**src/rtl/drive_select_pkg.sv**
```systemverilog
// Shared types and default timing for the emulated 2315 drive select / spin-up logic.
package drive_select_pkg;

  typedef enum logic [1:0] {
    ST_IDLE     = 2'd0,
    ST_SPINUP   = 2'd1,
    ST_READY    = 2'd2,
    ST_SPINDOWN = 2'd3
  } drive_state_e;

  localparam int DEF_USEC_PER_SEC = 1000000;
  localparam int DEF_SPINUP_SEC   = 90;
  localparam int DEF_SPINDOWN_SEC = 15;

endpackage

```
**src/rtl/drive_channel.sv**
```systemverilog
// One emulated drive position: spin-up/spin-down FSM, usec/sec timers, registered relay/unlock.
//
// state       | meaning
// IDLE        | cartridge unlocked, waiting for start request
// SPINUP      | timing the emulated 90 s relay delay
// READY       | relay asserted, drive usable
// SPINDOWN    | timing the unlock delay after a stop
module drive_channel
  import drive_select_pkg::*;
#(
  parameter int USEC_PER_SEC = DEF_USEC_PER_SEC,
  parameter int SPINUP_SEC   = DEF_SPINUP_SEC,
  parameter int SPINDOWN_SEC = DEF_SPINDOWN_SEC,
  parameter int SEC_W        = 7
) (
  input  logic         clock,
  input  logic         reset_L,
  input  logic         clkenbl_1usec,
  input  logic         start,
  input  logic         force_idle,
  output logic         relay_l,
  output logic         unlocked_l,
  output drive_state_e state
);

  localparam int USEC_W = (USEC_PER_SEC > 1) ? $clog2(USEC_PER_SEC) : 1;
  localparam logic [USEC_W-1:0] USEC_LAST = USEC_W'(USEC_PER_SEC - 1);
  localparam logic [SEC_W-1:0]  UP_LAST   = SEC_W'(SPINUP_SEC - 1);
  localparam logic [SEC_W-1:0]  DOWN_LAST = SEC_W'(SPINDOWN_SEC - 1);

  logic [USEC_W-1:0] usec_cnt;
  logic [SEC_W-1:0]  sec_cnt;
  logic              sec_tick;

  assign sec_tick = clkenbl_1usec && (usec_cnt == USEC_LAST);

  always_ff @(posedge clock) begin
    if (!reset_L) begin
      state      <= ST_IDLE;
      usec_cnt   <= '0;
      sec_cnt    <= '0;
      relay_l    <= 1'b1;
      unlocked_l <= 1'b1;
    end else begin
      // Outputs follow the state register, so they lag a state change by one edge.
      relay_l    <= (state != ST_READY) || force_idle;
      unlocked_l <= (state != ST_IDLE) || force_idle;

      if (clkenbl_1usec) usec_cnt <= sec_tick ? '0 : usec_cnt + 1'b1;
      if (sec_tick)      sec_cnt  <= sec_cnt + 1'b1;

      if (force_idle) begin
        state    <= ST_IDLE;
        usec_cnt <= '0;
        sec_cnt  <= '0;
      end else begin
        case (state)
          ST_IDLE: if (start) begin
            state    <= ST_SPINUP;
            usec_cnt <= '0;
            sec_cnt  <= '0;
          end
          ST_SPINUP: if (!start) begin
            state    <= ST_SPINDOWN;
            usec_cnt <= '0;
            sec_cnt  <= '0;
          end else if (sec_tick && sec_cnt == UP_LAST) begin
            state    <= ST_READY;
            usec_cnt <= '0;
            sec_cnt  <= '0;
          end
          ST_READY: if (!start) begin
            state    <= ST_SPINDOWN;
            usec_cnt <= '0;
            sec_cnt  <= '0;
          end
          ST_SPINDOWN: if (start) begin
            state    <= ST_SPINUP;
            usec_cnt <= '0;
            sec_cnt  <= '0;
          end else if (sec_tick && sec_cnt == DOWN_LAST) begin
            state    <= ST_IDLE;
            usec_cnt <= '0;
            sec_cnt  <= '0;
          end
          default: begin
            state    <= ST_IDLE;
            usec_cnt <= '0;
            sec_cnt  <= '0;
          end
        endcase
      end
    end
  end

endmodule

```
**src/rtl/drive_select_multi.sv**
```systemverilog
// N-position drive select/spin-up emulation; physical drives leave their position inert.
module drive_select_multi
  import drive_select_pkg::*;
#(
  parameter int NUM_DRIVES   = 2,
  parameter int SEL_WIDTH    = 2,
  parameter int USEC_PER_SEC = DEF_USEC_PER_SEC,
  parameter int SPINUP_SEC   = DEF_SPINUP_SEC,
  parameter int SPINDOWN_SEC = DEF_SPINDOWN_SEC,
  parameter int SEC_W        = 7
) (
  input  logic                    clock,
  input  logic                    reset_L,
  input  logic                    clkenbl_1usec,
  input  logic [NUM_DRIVES-1:0]   Cart_Ready,
  input  logic [NUM_DRIVES-1:0]   BUS_FILE_READY_DRIVE_L,
  input  logic [NUM_DRIVES-1:0]   real_drive,
  input  logic [SEL_WIDTH-1:0]    drive_sel,
  input  logic                    drive_sel_valid,
  output logic [NUM_DRIVES-1:0]   BUS_90SEC_RELAY_EMUL_L,
  output logic [NUM_DRIVES-1:0]   BUS_UNLOCKED_EMUL_L,
  output logic [NUM_DRIVES-1:0]   Selected,
  output logic [2*NUM_DRIVES-1:0] drive_state
);

  logic [NUM_DRIVES-1:0] sel_next;

  for (genvar i = 0; i < NUM_DRIVES; i++) begin : g_drive
    logic         start;
    drive_state_e st;

    assign start = Cart_Ready[i] & ~BUS_FILE_READY_DRIVE_L[i] & ~real_drive[i];

    drive_channel #(
      .USEC_PER_SEC (USEC_PER_SEC),
      .SPINUP_SEC   (SPINUP_SEC),
      .SPINDOWN_SEC (SPINDOWN_SEC),
      .SEC_W        (SEC_W)
    ) u_chan (
      .clock         (clock),
      .reset_L       (reset_L),
      .clkenbl_1usec (clkenbl_1usec),
      .start         (start),
      .force_idle    (real_drive[i]),
      .relay_l       (BUS_90SEC_RELAY_EMUL_L[i]),
      .unlocked_l    (BUS_UNLOCKED_EMUL_L[i]),
      .state         (st)
    );

    assign drive_state[2*i +: 2] = st;
    // An exact address match per position keeps Selected one-hot by construction.
    assign sel_next[i] = drive_sel_valid && (drive_sel == SEL_WIDTH'(i)) &&
                         (st == ST_READY) && !real_drive[i];
  end

  always_ff @(posedge clock) begin
    if (!reset_L) Selected <= '0;
    else          Selected <= sel_next;
  end

endmodule

```
**config.mk**
```make
export PLATFORM = asap7
export DESIGN_NAME = drive_select_multi
export DESIGN_NICKNAME = d
export VERILOG_FILES = /design/src/rtl/drive_select_pkg.sv /design/src/rtl/drive_channel.sv /design/src/rtl/drive_select_multi.sv
export SDC_FILE = /design/constraint.sdc
export NUM_CORES = 1
export LEC_CHECK = 0
export ABC_AREA = 1
export ABC_CLOCK_PERIOD_IN_PS = 380
export BUFFER_PORTS_ARGS = -buffer_cell BUFx3_ASAP7_75t_R
export CORE_UTILIZATION = 56
export CORNER = WC
export CTS_CLUSTER_DIAMETER = 8
export CTS_CLUSTER_SIZE = 12
export DETAILED_ROUTE_END_ITERATION = 6
export PLACE_DENSITY = 0.82
export SLEW_MARGIN = 0
export SYNTH_ARGS = -nofsm -noshare
export SYNTH_HDL_FRONTEND = slang
export SYNTH_SLANG_ARGS = --single-unit
```
**constraint.sdc**
```tcl
# times in ps, capacitances in fF
create_clock -name clock -period 380 [get_ports clock]
set_input_delay 76 -clock clock [delete_from_list [all_inputs] [get_ports clock]]
set_output_delay 76 -clock clock [all_outputs]
set_load 10 [all_outputs]
```
**asap7_excerpts/config.mk**
```make
# Excerpt of asap7/config.mk
# A value set with ?= is a default, which the design's own settings replace.
export DONT_USE_CELLS          = *x1p*_ASAP7* *xp*_ASAP7*
export DONT_USE_CELLS          += SDF* ICG*
export MIN_ROUTING_LAYER       ?= M2
export MIN_CLK_ROUTING_LAYER   ?= M4
export MAX_ROUTING_LAYER       ?= M7
```
**asap7_excerpts/tech.lef**
```lef
# Excerpt of asap7/lef/asap7_tech_1x_201209.lef
LAYER M2
  TYPE ROUTING ;
  DIRECTION HORIZONTAL ;
  WIDTH 0.018 ;
  PITCH 0.045 0.036 ;
END M2
LAYER M3
  TYPE ROUTING ;
  DIRECTION VERTICAL ;
  PITCH 0.036 ;
  WIDTH 0.018 ;
END M3
LAYER M4
  TYPE ROUTING ;
  DIRECTION HORIZONTAL ;
  PITCH 0.048 ;
  WIDTH 0.024 ;
END M4
LAYER M5
  TYPE ROUTING ;
  DIRECTION VERTICAL ;
  PITCH 0.048 ;
  WIDTH 0.024 ;
END M5
LAYER M6
  TYPE ROUTING ;
  DIRECTION HORIZONTAL ;
  PITCH 0.064 ;
  WIDTH 0.032 ;
END M6
LAYER M7
  TYPE ROUTING ;
  DIRECTION VERTICAL ;
  PITCH 0.064 ;
  WIDTH 0.032 ;
  TYPE ROUTING ;
  DIRECTION VERTICAL ;
END M7
# Excerpt of asap7/lef/asap7sc7p5t_28_R_1x_220121a.lef
SITE asap7sc7p5t
  CLASS CORE ;
  SIZE 0.054 BY 0.270 ;
END asap7sc7p5t
```
**asap7_excerpts/setRC.tcl**
```tcl
# Excerpt of asap7/setRC.tcl
# kohm/um and fF/um, for estimates until the routed wires are extracted.
set_layer_rc -layer M2 -resistance 4.62311E-02 -capacitance 1.84542E-01
set_layer_rc -layer M3 -resistance 3.63251E-02 -capacitance 1.53955E-01
set_layer_rc -layer M4 -resistance 2.03083E-02 -capacitance 1.89434E-01
set_layer_rc -layer M5 -resistance 1.93005E-02 -capacitance 1.71593E-01
set_layer_rc -layer M6 -resistance 1.18619E-02 -capacitance 1.76146E-01
set_layer_rc -layer M7 -resistance 1.25311E-02 -capacitance 1.47030E-01
set_wire_rc -signal -resistance 3.23151E-02 -capacitance 1.73323E-01
set_wire_rc -clock -resistance 5.13971E-02 -capacitance 1.44549E-01
```
**asap7_excerpts/cells.lib**
```liberty
/* Parts of the Liberty data used for synthesis and timing (excerpt, values as in the source).
   Cells: for some kinds of gate, the type with the most instances after synthesis (run 1). It also
   covers part of the worst setup path after layout (run 1). Some of that path's arcs have their
   delay table, with only the index points near the path's slews and loads. Where several tables fit
   an arc's edges, the slowest sets its delay; tables that set no delay on this path are left out.
   All files have the units and conditions of the first. Other cells, attributes and tables are
   omitted. */
/* asap7/lib/NLDM/asap7sc7p5t_AO_RVT_SS_nldm_211120.lib.gz */
library (asap7sc7p5t_AO_RVT_SS_nldm_211120) {
  delay_model : table_lookup;
  capacitive_load_unit (1,ff);
  leakage_power_unit : "1pW";
  time_unit : "1ps";
  voltage_unit : "1V";
  input_threshold_pct_fall : 50;
  input_threshold_pct_rise : 50;
  nom_temperature : 100;
  nom_voltage : 0.63;
  output_threshold_pct_fall : 50;
  output_threshold_pct_rise : 50;
  slew_lower_threshold_pct_fall : 10;
  slew_lower_threshold_pct_rise : 10;
  slew_upper_threshold_pct_fall : 90;
  slew_upper_threshold_pct_rise : 90;
  operating_conditions (PVT_0P63V_100C) {
    process : 1;
    temperature : 100;
    voltage : 0.63;
  }
  lu_table_template (delay_template_7x7_x1) {
    variable_1 : input_net_transition;
    variable_2 : total_output_net_capacitance;
  }
  cell (AO21x1_ASAP7_75t_R) {
    area : 0.08748;
    pin (Y) {
      direction : output;
      function : "(A1 * A2) + (B)";
      max_capacitance : 46.08;
      timing () {
        related_pin : "B";
        timing_sense : positive_unate;
        timing_type : combinational;
        when : "(!A1 * A2)";
        cell_fall (delay_template_7x7_x1) {
          index_1 ("10, 20, 40");
          index_2 ("0.72, 1.44, 2.88");
          values ( \
            "32.5565, 37.1781, 45.1118", \
            "34.9007, 39.5338, 47.4676", \
            "39.6074, 44.2429, 52.202" \
          );
        }
      }
    }
    pin (A1) {
      direction : input;
      capacitance : 0.514506;
    }
    pin (A2) {
      direction : input;
      capacitance : 0.528252;
    }
    pin (B) {
      direction : input;
      capacitance : 0.529141;
    }
  }
}
/* asap7/lib/NLDM/asap7sc7p5t_INVBUF_RVT_SS_nldm_220122.lib.gz */
library (asap7sc7p5t_INVBUF_RVT_SS_nldm_211120) {
  lu_table_template (delay_template_7x7_x1) {
    variable_1 : input_net_transition;
    variable_2 : total_output_net_capacitance;
  }
  cell (BUFx6f_ASAP7_75t_R) {
    area : 0.1458;
    pin (Y) {
      direction : output;
      function : "A";
      max_capacitance : 184.32;
      timing () {
        related_pin : "A";
        timing_sense : positive_unate;
        timing_type : combinational;
        cell_fall (delay_template_7x7_x1) {
          index_1 ("20, 40, 80, 160");
          index_2 ("2.88, 5.76, 11.52");
          values ( \
            "28.8082, 32.1925, 37.8381", \
            "35.6888, 39.0962, 44.7122", \
            "45.8207, 49.4843, 55.4354", \
            "59.1864, 63.2342, 69.599" \
          );
        }
      }
    }
    pin (A) {
      direction : input;
      capacitance : 1.11924;
    }
  }
  cell (INVx1_ASAP7_75t_R) {
    area : 0.04374;
    leakage_power () {
      value : 707.158;
    }
    pin (Y) {
      direction : output;
      function : "!A";
      max_capacitance : 46.08;
    }
    pin (A) {
      direction : input;
      capacitance : 0.578766;
    }
  }
}
/* asap7/lib/NLDM/asap7sc7p5t_SEQ_RVT_SS_nldm_220123.lib */
library (asap7sc7p5t_SEQ_RVT_SS_nldm_220123) {
  lu_table_template (delay_template_7x7) {
    variable_1 : input_net_transition;
    variable_2 : total_output_net_capacitance;
  }
  cell (DFFHQNx1_ASAP7_75t_R) {
    area : 0.2916;
    pin (QN) {
      direction : output;
      function : "IQN";
      max_capacitance : 46.08;
      timing () {
        related_pin : "CLK";
        timing_sense : non_unate;
        timing_type : rising_edge;
        cell_rise (delay_template_7x7) {
          index_1 ("20, 40");
          index_2 ("1.44, 2.88, 5.76");
          values ( \
            "82.0118, 94.5251, 115.641", \
            "88.81, 101.323, 122.435" \
          );
        }
      }
    }
    pin (CLK) {
      direction : input;
      capacitance : 0.446638;
    }
    pin (D) {
      direction : input;
      capacitance : 0.524726;
    }
    ff (IQN,IQNN) {
      clocked_on : "CLK";
      next_state : "!D";
    }
  }
}
/* asap7/lib/NLDM/asap7sc7p5t_SIMPLE_RVT_SS_nldm_211120.lib.gz */
library (asap7sc7p5t_SIMPLE_RVT_SS_nldm_211120) {
  lu_table_template (delay_template_7x7_x1) {
    variable_1 : input_net_transition;
    variable_2 : total_output_net_capacitance;
  }
  cell (AND2x4_ASAP7_75t_R) {
    area : 0.1458;
    pin (Y) {
      direction : output;
      function : "(A * B)";
      max_capacitance : 184.32;
      timing () {
        related_pin : "A";
        timing_sense : positive_unate;
        timing_type : combinational;
        cell_fall (delay_template_7x7_x1) {
          index_1 ("10, 20, 40");
          index_2 ("2.88, 5.76");
          values ( \
            "30.2668, 34.9419", \
            "33.8165, 38.4801", \
            "41.166, 45.7894" \
          );
        }
      }
    }
    pin (A) {
      direction : input;
      capacitance : 0.952813;
    }
    pin (B) {
      direction : input;
      capacitance : 0.914873;
    }
  }
  cell (NAND2x1_ASAP7_75t_R) {
    area : 0.08748;
    leakage_power () {
      value : 1019.9;
    }
    pin (Y) {
      direction : output;
      function : "(!A) + (!B)";
      max_capacitance : 46.08;
    }
    pin (A) {
      direction : input;
      capacitance : 0.924899;
    }
    pin (B) {
      direction : input;
      capacitance : 0.924444;
    }
  }
  cell (NAND2x2_ASAP7_75t_R) {
    area : 0.1458;
    pin (Y) {
      direction : output;
      function : "(!A) + (!B)";
      max_capacitance : 92.16;
      timing () {
        related_pin : "A";
        timing_sense : negative_unate;
        timing_type : combinational;
        cell_fall (delay_template_7x7_x1) {
          index_1 ("40, 80");
          index_2 ("2.88, 5.76");
          values ( \
            "22.2711, 29.5477", \
            "28.4405, 37.457" \
          );
        }
      }
    }
    pin (A) {
      direction : input;
      capacitance : 1.79122;
    }
    pin (B) {
      direction : input;
      capacitance : 1.91095;
    }
  }
  cell (NOR2x1_ASAP7_75t_R) {
    area : 0.08748;
    leakage_power () {
      value : 1352.53;
    }
    pin (Y) {
      direction : output;
      function : "(!A * !B)";
      max_capacitance : 46.08;
    }
    pin (A) {
      direction : input;
      capacitance : 0.940205;
    }
    pin (B) {
      direction : input;
      capacitance : 0.955654;
    }
  }
  cell (NOR2x2_ASAP7_75t_R) {
    area : 0.1458;
    pin (Y) {
      direction : output;
      function : "(!A * !B)";
      max_capacitance : 92.16;
      timing () {
        related_pin : "B";
        timing_sense : negative_unate;
        timing_type : combinational;
        cell_fall (delay_template_7x7_x1) {
          index_1 ("20, 40, 80");
          index_2 ("1.44, 2.88, 5.76");
          values ( \
            "15.6109, 19.4243, 26.5561", \
            "20.764, 25.9905, 34.0992", \
            "28.0662, 35.3628, 46.5631" \
          );
        }
      }
    }
    pin (A) {
      direction : input;
      capacitance : 1.81013;
    }
    pin (B) {
      direction : input;
      capacitance : 1.92722;
    }
  }
}
```
# Yosys cells after proc, flatten, opt, wreduce, memory -nomap -nowiden
# Index checks and enable logic that the tools add are counted.
# totals
regBits	64
latch_bits	0
ramBits	0
romBits	0
in_bits	12
out_inout_bits	10
elab_cells	122
n_memories	0
# op_classes
addsub	4
multipliers	0
div	0
n_lt_le_gt_ge	0
n_eq_ne	23
n_shift	0
mux	48
bitwise	9
reduce_logical	27
# ops
cell	count
$mux 20	16
$pmux 20 s4	2
$mux 7	14
$pmux 7 s4	2
$add 20x1->20 const B	2
$eq 20x20->1 const B	2
$mux 2	12
$pmux 2 s4	2
$add 7x1->7 const B	2
$eq 7x4->1 const B	2
$eq 7x7->1 const B	2
$logic_and 1x1->1	12
$eq 2x2->1 const B	4
$ne 2x2->1 const B	4
$reduce_and 4->1	2
$eq 2x1->1 const B	3
$logic_not 2->1	3
$ne 3x1->1 const B	2
$ne 3x3->1 const B	2
$not 1->1	5
$and 1x1->1	4
$logic_or 1x1->1	4
$ne 2x1->1 const B	2
$reduce_bool 2->1	2
other kinds (2)	4

# Depth between registers and ports, before layout
# Gate-level depths: netlist (run 1).
# depth
ltp_word	7
depth_mapped	11
ltp_nobuf	10

# Cells and area by module
# From an unflattened synthesis (run 1), not the netlist that was laid out.
# unflattened
cells_unflattened	512
area_unflattened_um2	61.630
# modules_own_cells
mod	n_inst	cells_each	area_each_um2	seq_area_each_um2
drive_channel (g_drive[1].u_chan)	1	254	31.114	9.040
drive_channel (g_drive[0].u_chan)	1	236	28.023	9.040
drive_select_multi	1	22	2.493	0.583

# Worst setup path before layout (run 1)
# OpenSTA, ideal clock, no wires.
# synth_path
kind	reg-to-reg
start	register g_drive[1].u_chan.usec_cnt[16]
end	register g_drive[1].u_chan.usec_cnt[18]
setup_time_ps	29.9
arrival_ps	384.9
required_ps	350.1
setup_slack_ps	-34.8
stages_incl_launch_ff	11
path_buffers	1
synth_period_minus_slack_ps	414.8
cell_sequence	DFFHQNx1 > NOR2x2 > AND2x2 > NAND2x2 > NOR2x2 > AOI21x1 > NAND2x2 > INVx4 > BUFx12f > OAI21x1 > AOI21x1
# synth_between
elab_chain_len	7
word_cells_on_any_way	14
cone_classes	1 x add/sub; 1 x eq/ne; 9 x mux; 3 x reduce/logical
# synth_lines
item	line_no	rtl
from (decl)	drive_channel.sv:31	logic [USEC_W-1:0] usec_cnt;
from (signal assigned)	drive_channel.sv:49	if (clkenbl_1usec) usec_cnt <= sec_tick ? '0 : usec_cnt + 1'b1;
branches (longest 6 deep; another with $add 20x1->20)	--	
$pmux 20 s4 (*)	drive_channel.sv:57	case (state)
# Every way passes the cells marked *.
# A chain may end at the register's enable or synchronous reset.

# Worst setup path in the final report (run 1)
# layout_path
start	register g_drive[1].u_chan.usec_cnt[18]
end	register g_drive[1].u_chan.usec_cnt[10]
# layout_between
elab_chain_len	7
word_cells_on_any_way	13
cone_classes	1 x eq/ne; 9 x mux; 3 x reduce/logical
# layout_lines
item	line_no	rtl
$eq 20x20->1 (*)	drive_channel.sv:35	assign sec_tick = clkenbl_1usec && (usec_cnt == USEC_LAST);
$logic_and 1x1->1 (*)	drive_channel.sv:35	
$mux 20 (2 in series)	drive_channel.sv:49	
$mux 20, on equally long branches	drive_channel.sv:81, drive_channel.sv:67	
$mux 20, on equally long branches	drive_channel.sv:77, drive_channel.sv:63	
$pmux 20 s4 (*)	drive_channel.sv:57	
# Every way passes the cells marked *; elsewhere a longest branch is shown, timed or not.

# The excerpt's cells in the synthesized netlist (run 1)
# synth_cell_usage
cell	count	total_area_um2
INVx1	78	3.412
NAND2x1	68	5.949
NOR2x1	66	5.774
DFFHQNx1	64	18.662
NOR2x2	13	1.895
AO21x1	13	1.137
NAND2x2	6	0.875
BUFx6f	3	0.437
types not in the excerpt (27)	208	25.719
total	519	63.860

# Worst setup path after layout (run 1), arc by arc
# Extracted parasitics: loads include the wires, and delays are computed at the effective capacitance, not at the whole load.
# layout_launch
kind	reg-to-reg
launch_clk_at_ps	90.7
# layout_arcs
cell	pins	edges	wire_delay_in_ps	input_slew_ps	fanout	load_fF	arc_delay_ps	out_arrival_ps
DFFHQNx1	CLK -> QN	rise -> rise	0.0	34.2	3	3.84	106.1	196.8
NOR2x2	A -> Y	rise -> fall	0.7	73.7	2	1.87	32.7	230.2
AND2x4	A -> Y	fall -> fall	0.3	30.9	1	2.05	36.4	266.9
NAND2x2	B -> Y	fall -> rise	0.2	13.1	1	1.98	17.1	284.2
NOR2x2	B -> Y	rise -> fall	0.2	25.2	3	2.91	21.1	305.4
AOI21x1	A1 -> Y	fall -> rise	0.2	30.6	2	3.01	35.4	341.0
NAND2x2	A -> Y	rise -> fall	0.5	55.0	2	3.99	27.5	369.1
BUFx6f	A -> Y	fall -> fall	0.2	42.8	3	2.09	35.4	404.7
AO21x1	B -> Y	fall -> fall	0.1	11.7	1	1.27	36.4	441.2
AOI21x1	B -> Y	fall -> rise	0.2	20.8	1	0.80	20.2	461.6
# layout_capture
arrival_ps	461.6
required_ps	453.5
setup_slack_ps	-8.1

==> key figures, run 1 <==
Synth
  – Mapped Area: 63.86 um2
  – Adder-cell area share of the yosys netlist: 0%
  – Cells after synthesis: 519
  – Area share of and/or/nand/nor cells after synthesis: a little under half
  – Yosys warns: 1
  – Unique masters post-synth: 35
  – XOR/XNOR share of the synthesized area: 4.269%
  – Compound-Gate Fraction of Synth Area: 9.817%
  – Main combinational cell family by area after synthesis: simple AND/OR/NAND/NOR gates
  – Syn Nets: 531
  – Syn Area/Cell: 0.1230 um2
  – Synthesis-stage register bit count: between 60 and 70
  – Fraction of the yosys area taken by sequential cells: 29.22%

Critical path
  – Worst Path Arrival: 462 ps
  – Worst Setup Path Type: register to register
  – Reg2reg path depth: 9
  – Critical path origin: g_drive[1].u_chan.usec_cnt[18]$_SDFF_PP0_
  – Reg-to-Reg Start: g_drive[1].u_chan.usec_cnt[18]$_SDFF_PP0_
  – Reg-to-Reg End: g_drive[1].u_chan.usec_cnt[10]$_SDFF_PP0_
  – CP Launch Type: register
  – CP endpoint: g_drive[1].u_chan.usec_cnt[10]$_SDFF_PP0_
  – Crit path max fanout: 3
  – Worst setup EP type: register
  – Data required, critical path: 454 ps
  – Flop2flop setup slack: -8 ps

Clock tree
  – H-tree Lvls: 3
  – CTS tree: done
  – Clk sink count: 64
  – Root buffer cell: BUFx4
  – Clock latency on the worst-skew pair: 91 ps
  – Hold buffer count at cts: 0
  – Max clock buf depth: 2
  – CTS Buf Count: 9
  – Reg clk slew, reported paths: about 34 ps

Timing
  – Max Slew Vio Count: 0
  – Unrepaired setup endpoints after global routing: true
  – Final worst slack: -8.083 ps
  – Clk_skew: 6.983 ps
  – Fmax: roughly 2600 MHz
  – Tightest Pin Transition: 115.1 ps
  – Final Critical Period: 388.1 ps
  – Final Hold Fails: 0
  – Setup_tns: -73.91 ps
  – Rel. slew slack: ~64%
  – Tcrit/Tclk final: 102.1%
  – Setup Viol. Count Final: 26

Floorplanning
  – Core box area: around 110 um2
  – Die height: 12.68 um
  – Top-level I/O count: 22
  – Die area: roughly 160 um2
  – Row count: 39
  – Initial Util: roughly 57%
  – DIE WIDTH: ~13 um

Power and ir drop
  – Net load switching power: 0.07497 mW
  – Clock share of power: 35.9%
  – Power Total: around 0.30 mW
  – Leakage power: 1124 nW
  – Int Power: 0.2254 mW
  – Gate power share: 11.4%
  – Power density over the cells: between 3000 and 4000 mW/mm2
  – Sequential Power Share: 52.7%
  – Switch share: between 20 and 25%
  – Max IR drop VDD: 2.680 mV

Place
  – Port Buffers: 21
  – DP HPWL: just under 900 um
  – Placed Cells: 720
  – Gpl congestion: 0.5499

Run status
  – Outcome: complete, but fails checks
  – Failing checks: setup timing

Cells and area
  – Commonest non-fill, non-tap cell in the layout: BUFx2
  – Fin cells: approximately 750
  – Commonest cells after routing, fill and taps aside: BUFx2, INVx1, NAND2x1, DFFHQNx1, NOR2x1
  – Share of cells above drive strength 1: about two fifths
  – Util after Layout: 71.53%
  – Filler cell count: a little under 500
  – Nets: roughly 680
  – P&R area growth vs syn: 25.48%
  – Antenna diodes: 0

Detailed routing
  – 1st-iter DRT viols: 73
  – Number of routed nets with antenna violations: 0
  – First drt pass iteration count: 3
  – Total number of vias: 4593
  – DRC Markers: 0
  – Final wirelength: 1124 um
  – WL/cell: 1.495 um
  – Number of vias per cell: between 6 and 7

Min path
  – Hold Crit Class: input port to register
  – Hold Path Origin: drive_sel_valid

Global routing
  – Vias in the first global route: 4496
  – Aggregate global-route resource usage: 8.900%
  – First-pass GRT wire length: approximately 1900 um
  – Largest net degree at the start of global routing: 16
  – Congestion Overflow GR: 0

Flow run
  – Max_cap viols: 0
-- worst max-delay path: stages (launching register included) --
cell	delay [ps]
DFFHQNx1	106
NOR2x2	33
AND2x4	36
NAND2x2	17
NOR2x2	21
AOI21x1	35
NAND2x2	28
BUFx6f	35
AO21x1	36
AOI21x1	20
-- metrics by stage --
stage	instance area, um2	hold WS (ps)	setup slack (ps)
5_1_grt	80.13	6.417	-21.18
3_5_place_dp	75.98	104.9	-16.49
3_3_place_gp	75.98	103.8	-8.321
4_1_cts	78.32	12.20	-6.089
6_report	80.13	14.01	-8.083
2_1_floorplan	64.36	87.05	-29.69
-- per-layer routing --
metal / vias to the layer above / routed length [um] / GRT usage, %
M4: 12 / 72 / 1.595
M6: 0 / 0 / 0
M5: 0 / 17 / 2.586
M7: - / 0 / 0
M2: 2461 / 431 / 19.30
M1: 1934 / - / -
M3: 186 / 602 / 19.51
-- flip-flops by register name, indices dropped and copies added (netlist names) --
signal                     count
Selected                       2
g_drive.u_chan.relay_l         2
g_drive.u_chan.state           4
g_drive.u_chan.usec_cnt       40
g_drive.u_chan.unlocked_l      2
g_drive.u_chan.sec_cnt        14
-- cell usage after synthesis --
cell type | instances | area share [%]
AND3x4 | 13 | 4.2
INVx1 | 78 | 5.3
INVx2 | 4 | 0.37
BUFx3 | 4 | 0.55
INVx4 | 1 | 0.14
AND3x1 | 21 | 2.9
AOI211x1 | 1 | 0.27
NAND3x1 | 15 | 3.8
XOR2x2 | 15 | 3.8
OR3x1 | 11 | 1.5
DFFHQNx1 | 64 | 29
OR2x2 | 6 | 0.82
OA21x2 | 4 | 0.64
OAI21x1 | 22 | 4.0
INVx3 | 1 | 0.11
BUFx2 | 7 | 0.80
OAI22x1 | 1 | 0.23
AO21x1 | 13 | 1.8
NOR3x1 | 13 | 3.3
INVx8 | 1 | 0.23
NOR2x1 | 66 | 9.0
AND2x2 | 23 | 3.2
BUFx12f | 2 | 0.82
NAND3x2 | 4 | 1.8
OR4x1 | 7 | 1.1
AOI221x1 | 1 | 0.32
AND5x1 | 2 | 0.37
BUFx4f | 1 | 0.18
AOI21x1 | 14 | 2.6
BUFx6f | 3 | 0.68
AND4x1 | 12 | 1.9
NAND2x1 | 68 | 9.3
XNOR2x2 | 2 | 0.50
NAND2x2 | 6 | 1.4
NOR2x2 | 13 | 3.0
-- power groups by stage --
stage,combinational (mW),sequential (mW),clock (mW)
after global routing,0.0358,0.159,0.115
after global placement,0.0306,0.165,0
after CTS,0.0320,0.159,0.109
final,0.0343,0.159,0.108
after floorplan,0.0232,0.165,0
after detailed placement,0.0311,0.165,0
-- worst min-delay path by stage --
stage                                                     endpoint  depth (start not counted)
final                                       Selected[1]$_SDFF_PN0_                          2
after global placement    g_drive[0].u_chan.usec_cnt[9]$_SDFF_PP0_                          2
after floorplan                             Selected[0]$_SDFF_PN0_                          1
after global routing                        Selected[0]$_SDFF_PN0_                          2
after detailed placement  g_drive[0].u_chan.usec_cnt[9]$_SDFF_PP0_                          2
after CTS                                   Selected[1]$_SDFF_PN0_                          2
-- final cells by class --
class | instances | area [um2] | share of cell area [%]
multi-input combinational | 353 | 40.20 | 50.16
sequential | 64 | 18.66 | 23.29
timing repair buffer | 156 | 13.33 | 16.63
inverter | 85 | 4.068 | 5.076
tap | 78 | 2.274 | 2.838
clock buffer | 14 | 1.458 | 1.820
clock inverter | 2 | 0.1458 | 0.1820
-- timing repair --
action	CTS	global route
gates cloned	1	0
pin swaps	7	23
setup buffers	6	10
resized for setup	11	27
endpoints found under the setup margin	46	58
-- cells by family after synthesis --
family,count (synthesis)
compound gates,56
simple gates,280
buf+inv,102
xor+xnor,17
flops,64
Note: power is estimated with default switching activity, not from simulation.
==> run 2, diff against run 1 <==
Settings changed: SETUP_SLACK_MARGIN set to 15.0.
==> run 2 against run 1 <==
Against the previous run: the flow still finishes with violations (setup timing); routed wire length up 5.1%; clock power rose by 27%; total power rose by 10%.
==> key figures, run 2 (synthesized netlist as in run 1, its figures left out) <==
Cells and area
  – Max reg flops: 40 (unchanged)
  – Reg with most FFs: g_drive.u_chan.usec_cnt (unchanged)
  – Commonest cells after routing, fill and taps aside: BUFx2, INVx1, DFFHQNx1, NAND2x1, NOR2x1 (was BUFx2, INVx1, NAND2x1, DFFHQNx1, NOR2x1)
  – Nets: 696 (was 681)
  – Antenna diodes: 0 (unchanged)
  – Commonest non-fill, non-tap cell in the layout: BUFx2 (unchanged)
  – Share of cells above drive strength 1: 43.54% (was 41.84%)
  – Biggest regs: g_drive.u_chan.usec_cnt x40, g_drive.u_chan.sec_cnt x14, g_drive.u_chan.state x4 (unchanged)
  – Util after Layout: 73.55% (was 71.53%)
  – Fin cells: 767 (was 752)
  – P&R area growth vs syn: 29.02% (was 25.48%)

Global routing
  – First-pass GRT wire length: 1901 um (was 1912 um)
  – Vias in the first global route: 4422 (was 4496)
  – Congestion Overflow GR: 0 (unchanged)
  – Aggregate global-route resource usage: 8.915% (was 8.900%)
  – Largest net degree at the start of global routing: 11 (was 16)

Clock tree
  – Clk sink count: 64 (unchanged)
  – CTS tree: done (unchanged)
  – Max clock buf depth: 2 (unchanged)
  – Clock latency on the worst-skew pair: 92 ps (was 91 ps)
  – Root buffer cell: BUFx4 (unchanged)
  – Reg clk slew, reported paths: 32 ps (was 34 ps)
  – H-tree Lvls: 3 (unchanged)
  – Hold buffer count at cts: 0 (unchanged)
  – CTS Buf Count: 9 (unchanged)

Min path
  – Hold path endpoint: Selected[0]$_SDFF_PN0_ (was Selected[1]$_SDFF_PN0_)
  – Hold Crit Class: input port to register (unchanged)
  – Hold Path Origin: drive_sel_valid (unchanged)
  – WHS Path Cells: 2 (unchanged)

Floorplanning
  – Row count: 39 (unchanged)
  – Core box area: 112.0 um2 (unchanged)
  – Die height: 12.68 um (unchanged)
  – DIE WIDTH: 12.68 um (unchanged)
  – Initial Util: 57.01% (unchanged)
  – Top-level I/O count: 22 (unchanged)
  – Die area: 160.7 um2 (unchanged)

Run status
  – Failing checks: setup timing (unchanged)
  – Outcome: complete, but fails checks (unchanged)

Detailed routing
  – First drt pass iteration count: 4 (was 3)
  – WL/cell: 1.540 um (was 1.495 um)
  – Total number of vias: 4708 (was 4593)
  – Final wirelength: 1181 um (was 1124 um)
  – 1st-iter DRT viols: 58 (was 73)
  – DRC Markers: 0 (unchanged)
  – Number of vias per cell: 6.138 (was 6.108)
  – Number of routed nets with antenna violations: 0 (unchanged)

Critical path
  – Worst setup EP type: register (unchanged)
  – Reg-to-Reg End: g_drive[1].u_chan.usec_cnt[10]$_SDFF_PP0_ (unchanged)
  – Slowest cell on crit path: DFFHQNx1 (unchanged)
  – Worst Setup Path Type: register to register (unchanged)
  – Reg2reg path depth: 9 (unchanged)
  – Data required, critical path: 455 ps (was 454 ps)
  – Flop2flop setup slack: -14 ps (was -8 ps)
  – CP cell instances: NOR2x2 > AND2x4 > NAND2x2 > NOR2x2 > AOI21x1 > NAND2x2 > BUFx6f > AO21x1 > AOI21x1 (unchanged)
  – Worst Path Arrival: 469 ps (was 462 ps)
  – CP max stage delay: 110 ps (was 106 ps)
  – Crit path max fanout: 4 (was 3)
  – Worst Path Buf+Inv: 1 (unchanged)
  – CP Launch Type: register (unchanged)
  – CP delay by family, top: simple AND/OR/NAND/NOR gates (unchanged)
  – Reg-to-Reg Start: g_drive[1].u_chan.usec_cnt[9]$_SDFF_PP0_ (was g_drive[1].u_chan.usec_cnt[18]$_SDFF_PP0_)

Place
  – Placed Cells: 721 (was 720)
  – DP HPWL: 860.1 um (was 893 um)
  – Port Buffers: 21 (unchanged)
  – Gpl congestion: 0.5372 (was 0.5499)
  – DP Worst Slack: -17.80 ps (was -16.49 ps)

Timing
  – Final worst slack: -14.45 ps (was -8.083 ps)
  – Tightest Pin Transition: 93.77 ps (was 115.1 ps)
  – Clk_skew: 6.995 ps (was 6.983 ps)
  – Final Hold Fails: 0 (unchanged)
  – Rel. slew slack: 70.70% (was 64.04%)
  – Final Critical Period: 394.4 ps (was 388.1 ps)
  – Unrepaired setup endpoints after global routing: true (unchanged)
  – Setup Viol. Count Final: 34 (was 26)
  – Setup_tns: -198.5 ps (was -73.91 ps)
  – Tcrit/Tclk final: 103.8% (was 102.1%)
  – Max Slew Vio Count: 0 (unchanged)
  – Fmax: 2535 MHz (was 2577 MHz)

Power and ir drop
  – Power density over the cells: 4033 mW/mm2 (was 3763 mW/mm2)
  – Max IR drop VDD: 3.972 mV (was 2.680 mV)
  – Leakage power: 1188 nW (was 1124 nW)

Flow run
  – Max_cap viols: 0 (unchanged)
[run 2: cell types whose count changed in the layout (fill, tap and decap cells not counted), sizes merged]
| cell | before | now |
|---|---|---|
| BUF | 170 | 186 |
| INV | 87 | 86 |
[run 2: worst max-delay path by stage]
stage | start | end | depth (start not counted)
floorplan | g_drive[1].u_chan.usec_cnt[16]$_SDFF_PP0_ | g_drive[1].u_chan.usec_cnt[18]$_SDFF_PP0_ | 10
global placement | g_drive[1].u_chan.usec_cnt[9]$_SDFF_PP0_ | g_drive[1].u_chan.sec_cnt[4]$_SDFF_PP0_ | 8
detailed placement | g_drive[0].u_chan.usec_cnt[9]$_SDFF_PP0_ | g_drive[0].u_chan.usec_cnt[17]$_SDFF_PP0_ | 9
CTS | g_drive[0].u_chan.usec_cnt[0]$_SDFF_PP0_ | g_drive[0].u_chan.usec_cnt[3]$_SDFF_PP0_ | 8
global route | g_drive[0].u_chan.usec_cnt[9]$_SDFF_PP0_ | g_drive[0].u_chan.usec_cnt[0]$_SDFF_PP0_ | 8
finish | g_drive[1].u_chan.usec_cnt[9]$_SDFF_PP0_ | g_drive[1].u_chan.usec_cnt[10]$_SDFF_PP0_ | 9
[run 2: final cells by class]
type	count	area, um2
multi-input cells	353	40.58
fillers	442	29.63
flip-flops and latches	64	18.66
repair buffers	170	14.59
inverters	85	4.112
well taps	78	2.274
clock buffers	16	2.100
repair inverters	1	0.07290
[run 2: timing repair]
item,CTS,global route
setup endpoints to repair,60,62
gates resized for setup,37,25
cloned,1,0
pin swaps,27,28
setup buffers,14,16
[run 2: layer usage]
layer	up-vias	GRT usage (%)	wire, um
M7	-	0	0
M6	0	0	0
M5	0	2.307	16
M4	13	1.742	76
M3	193	19.04	625
M2	2538	20.04	463
M1	1964	-	-
[run 2: where the power goes]
part           switching (mW)  internal (mW)
logic                  0.0203         0.0156
registers            0.000707          0.158
clock network          0.0559         0.0807
[run 2: through the flow]
stage / total power [mW] / hold WS (ps) / instance area, um2
floorplan: 0.1885 / 87.05 / 64.62
global placement: 0.1960 / 103.7 / 76.08
detailed placement: 0.1964 / 105.6 / 76.08
CTS: 0.3301 / 11.83 / 80.47
global route: 0.3389 / 6.607 / 82.39
finish: 0.3323 / 12.82 / 82.39
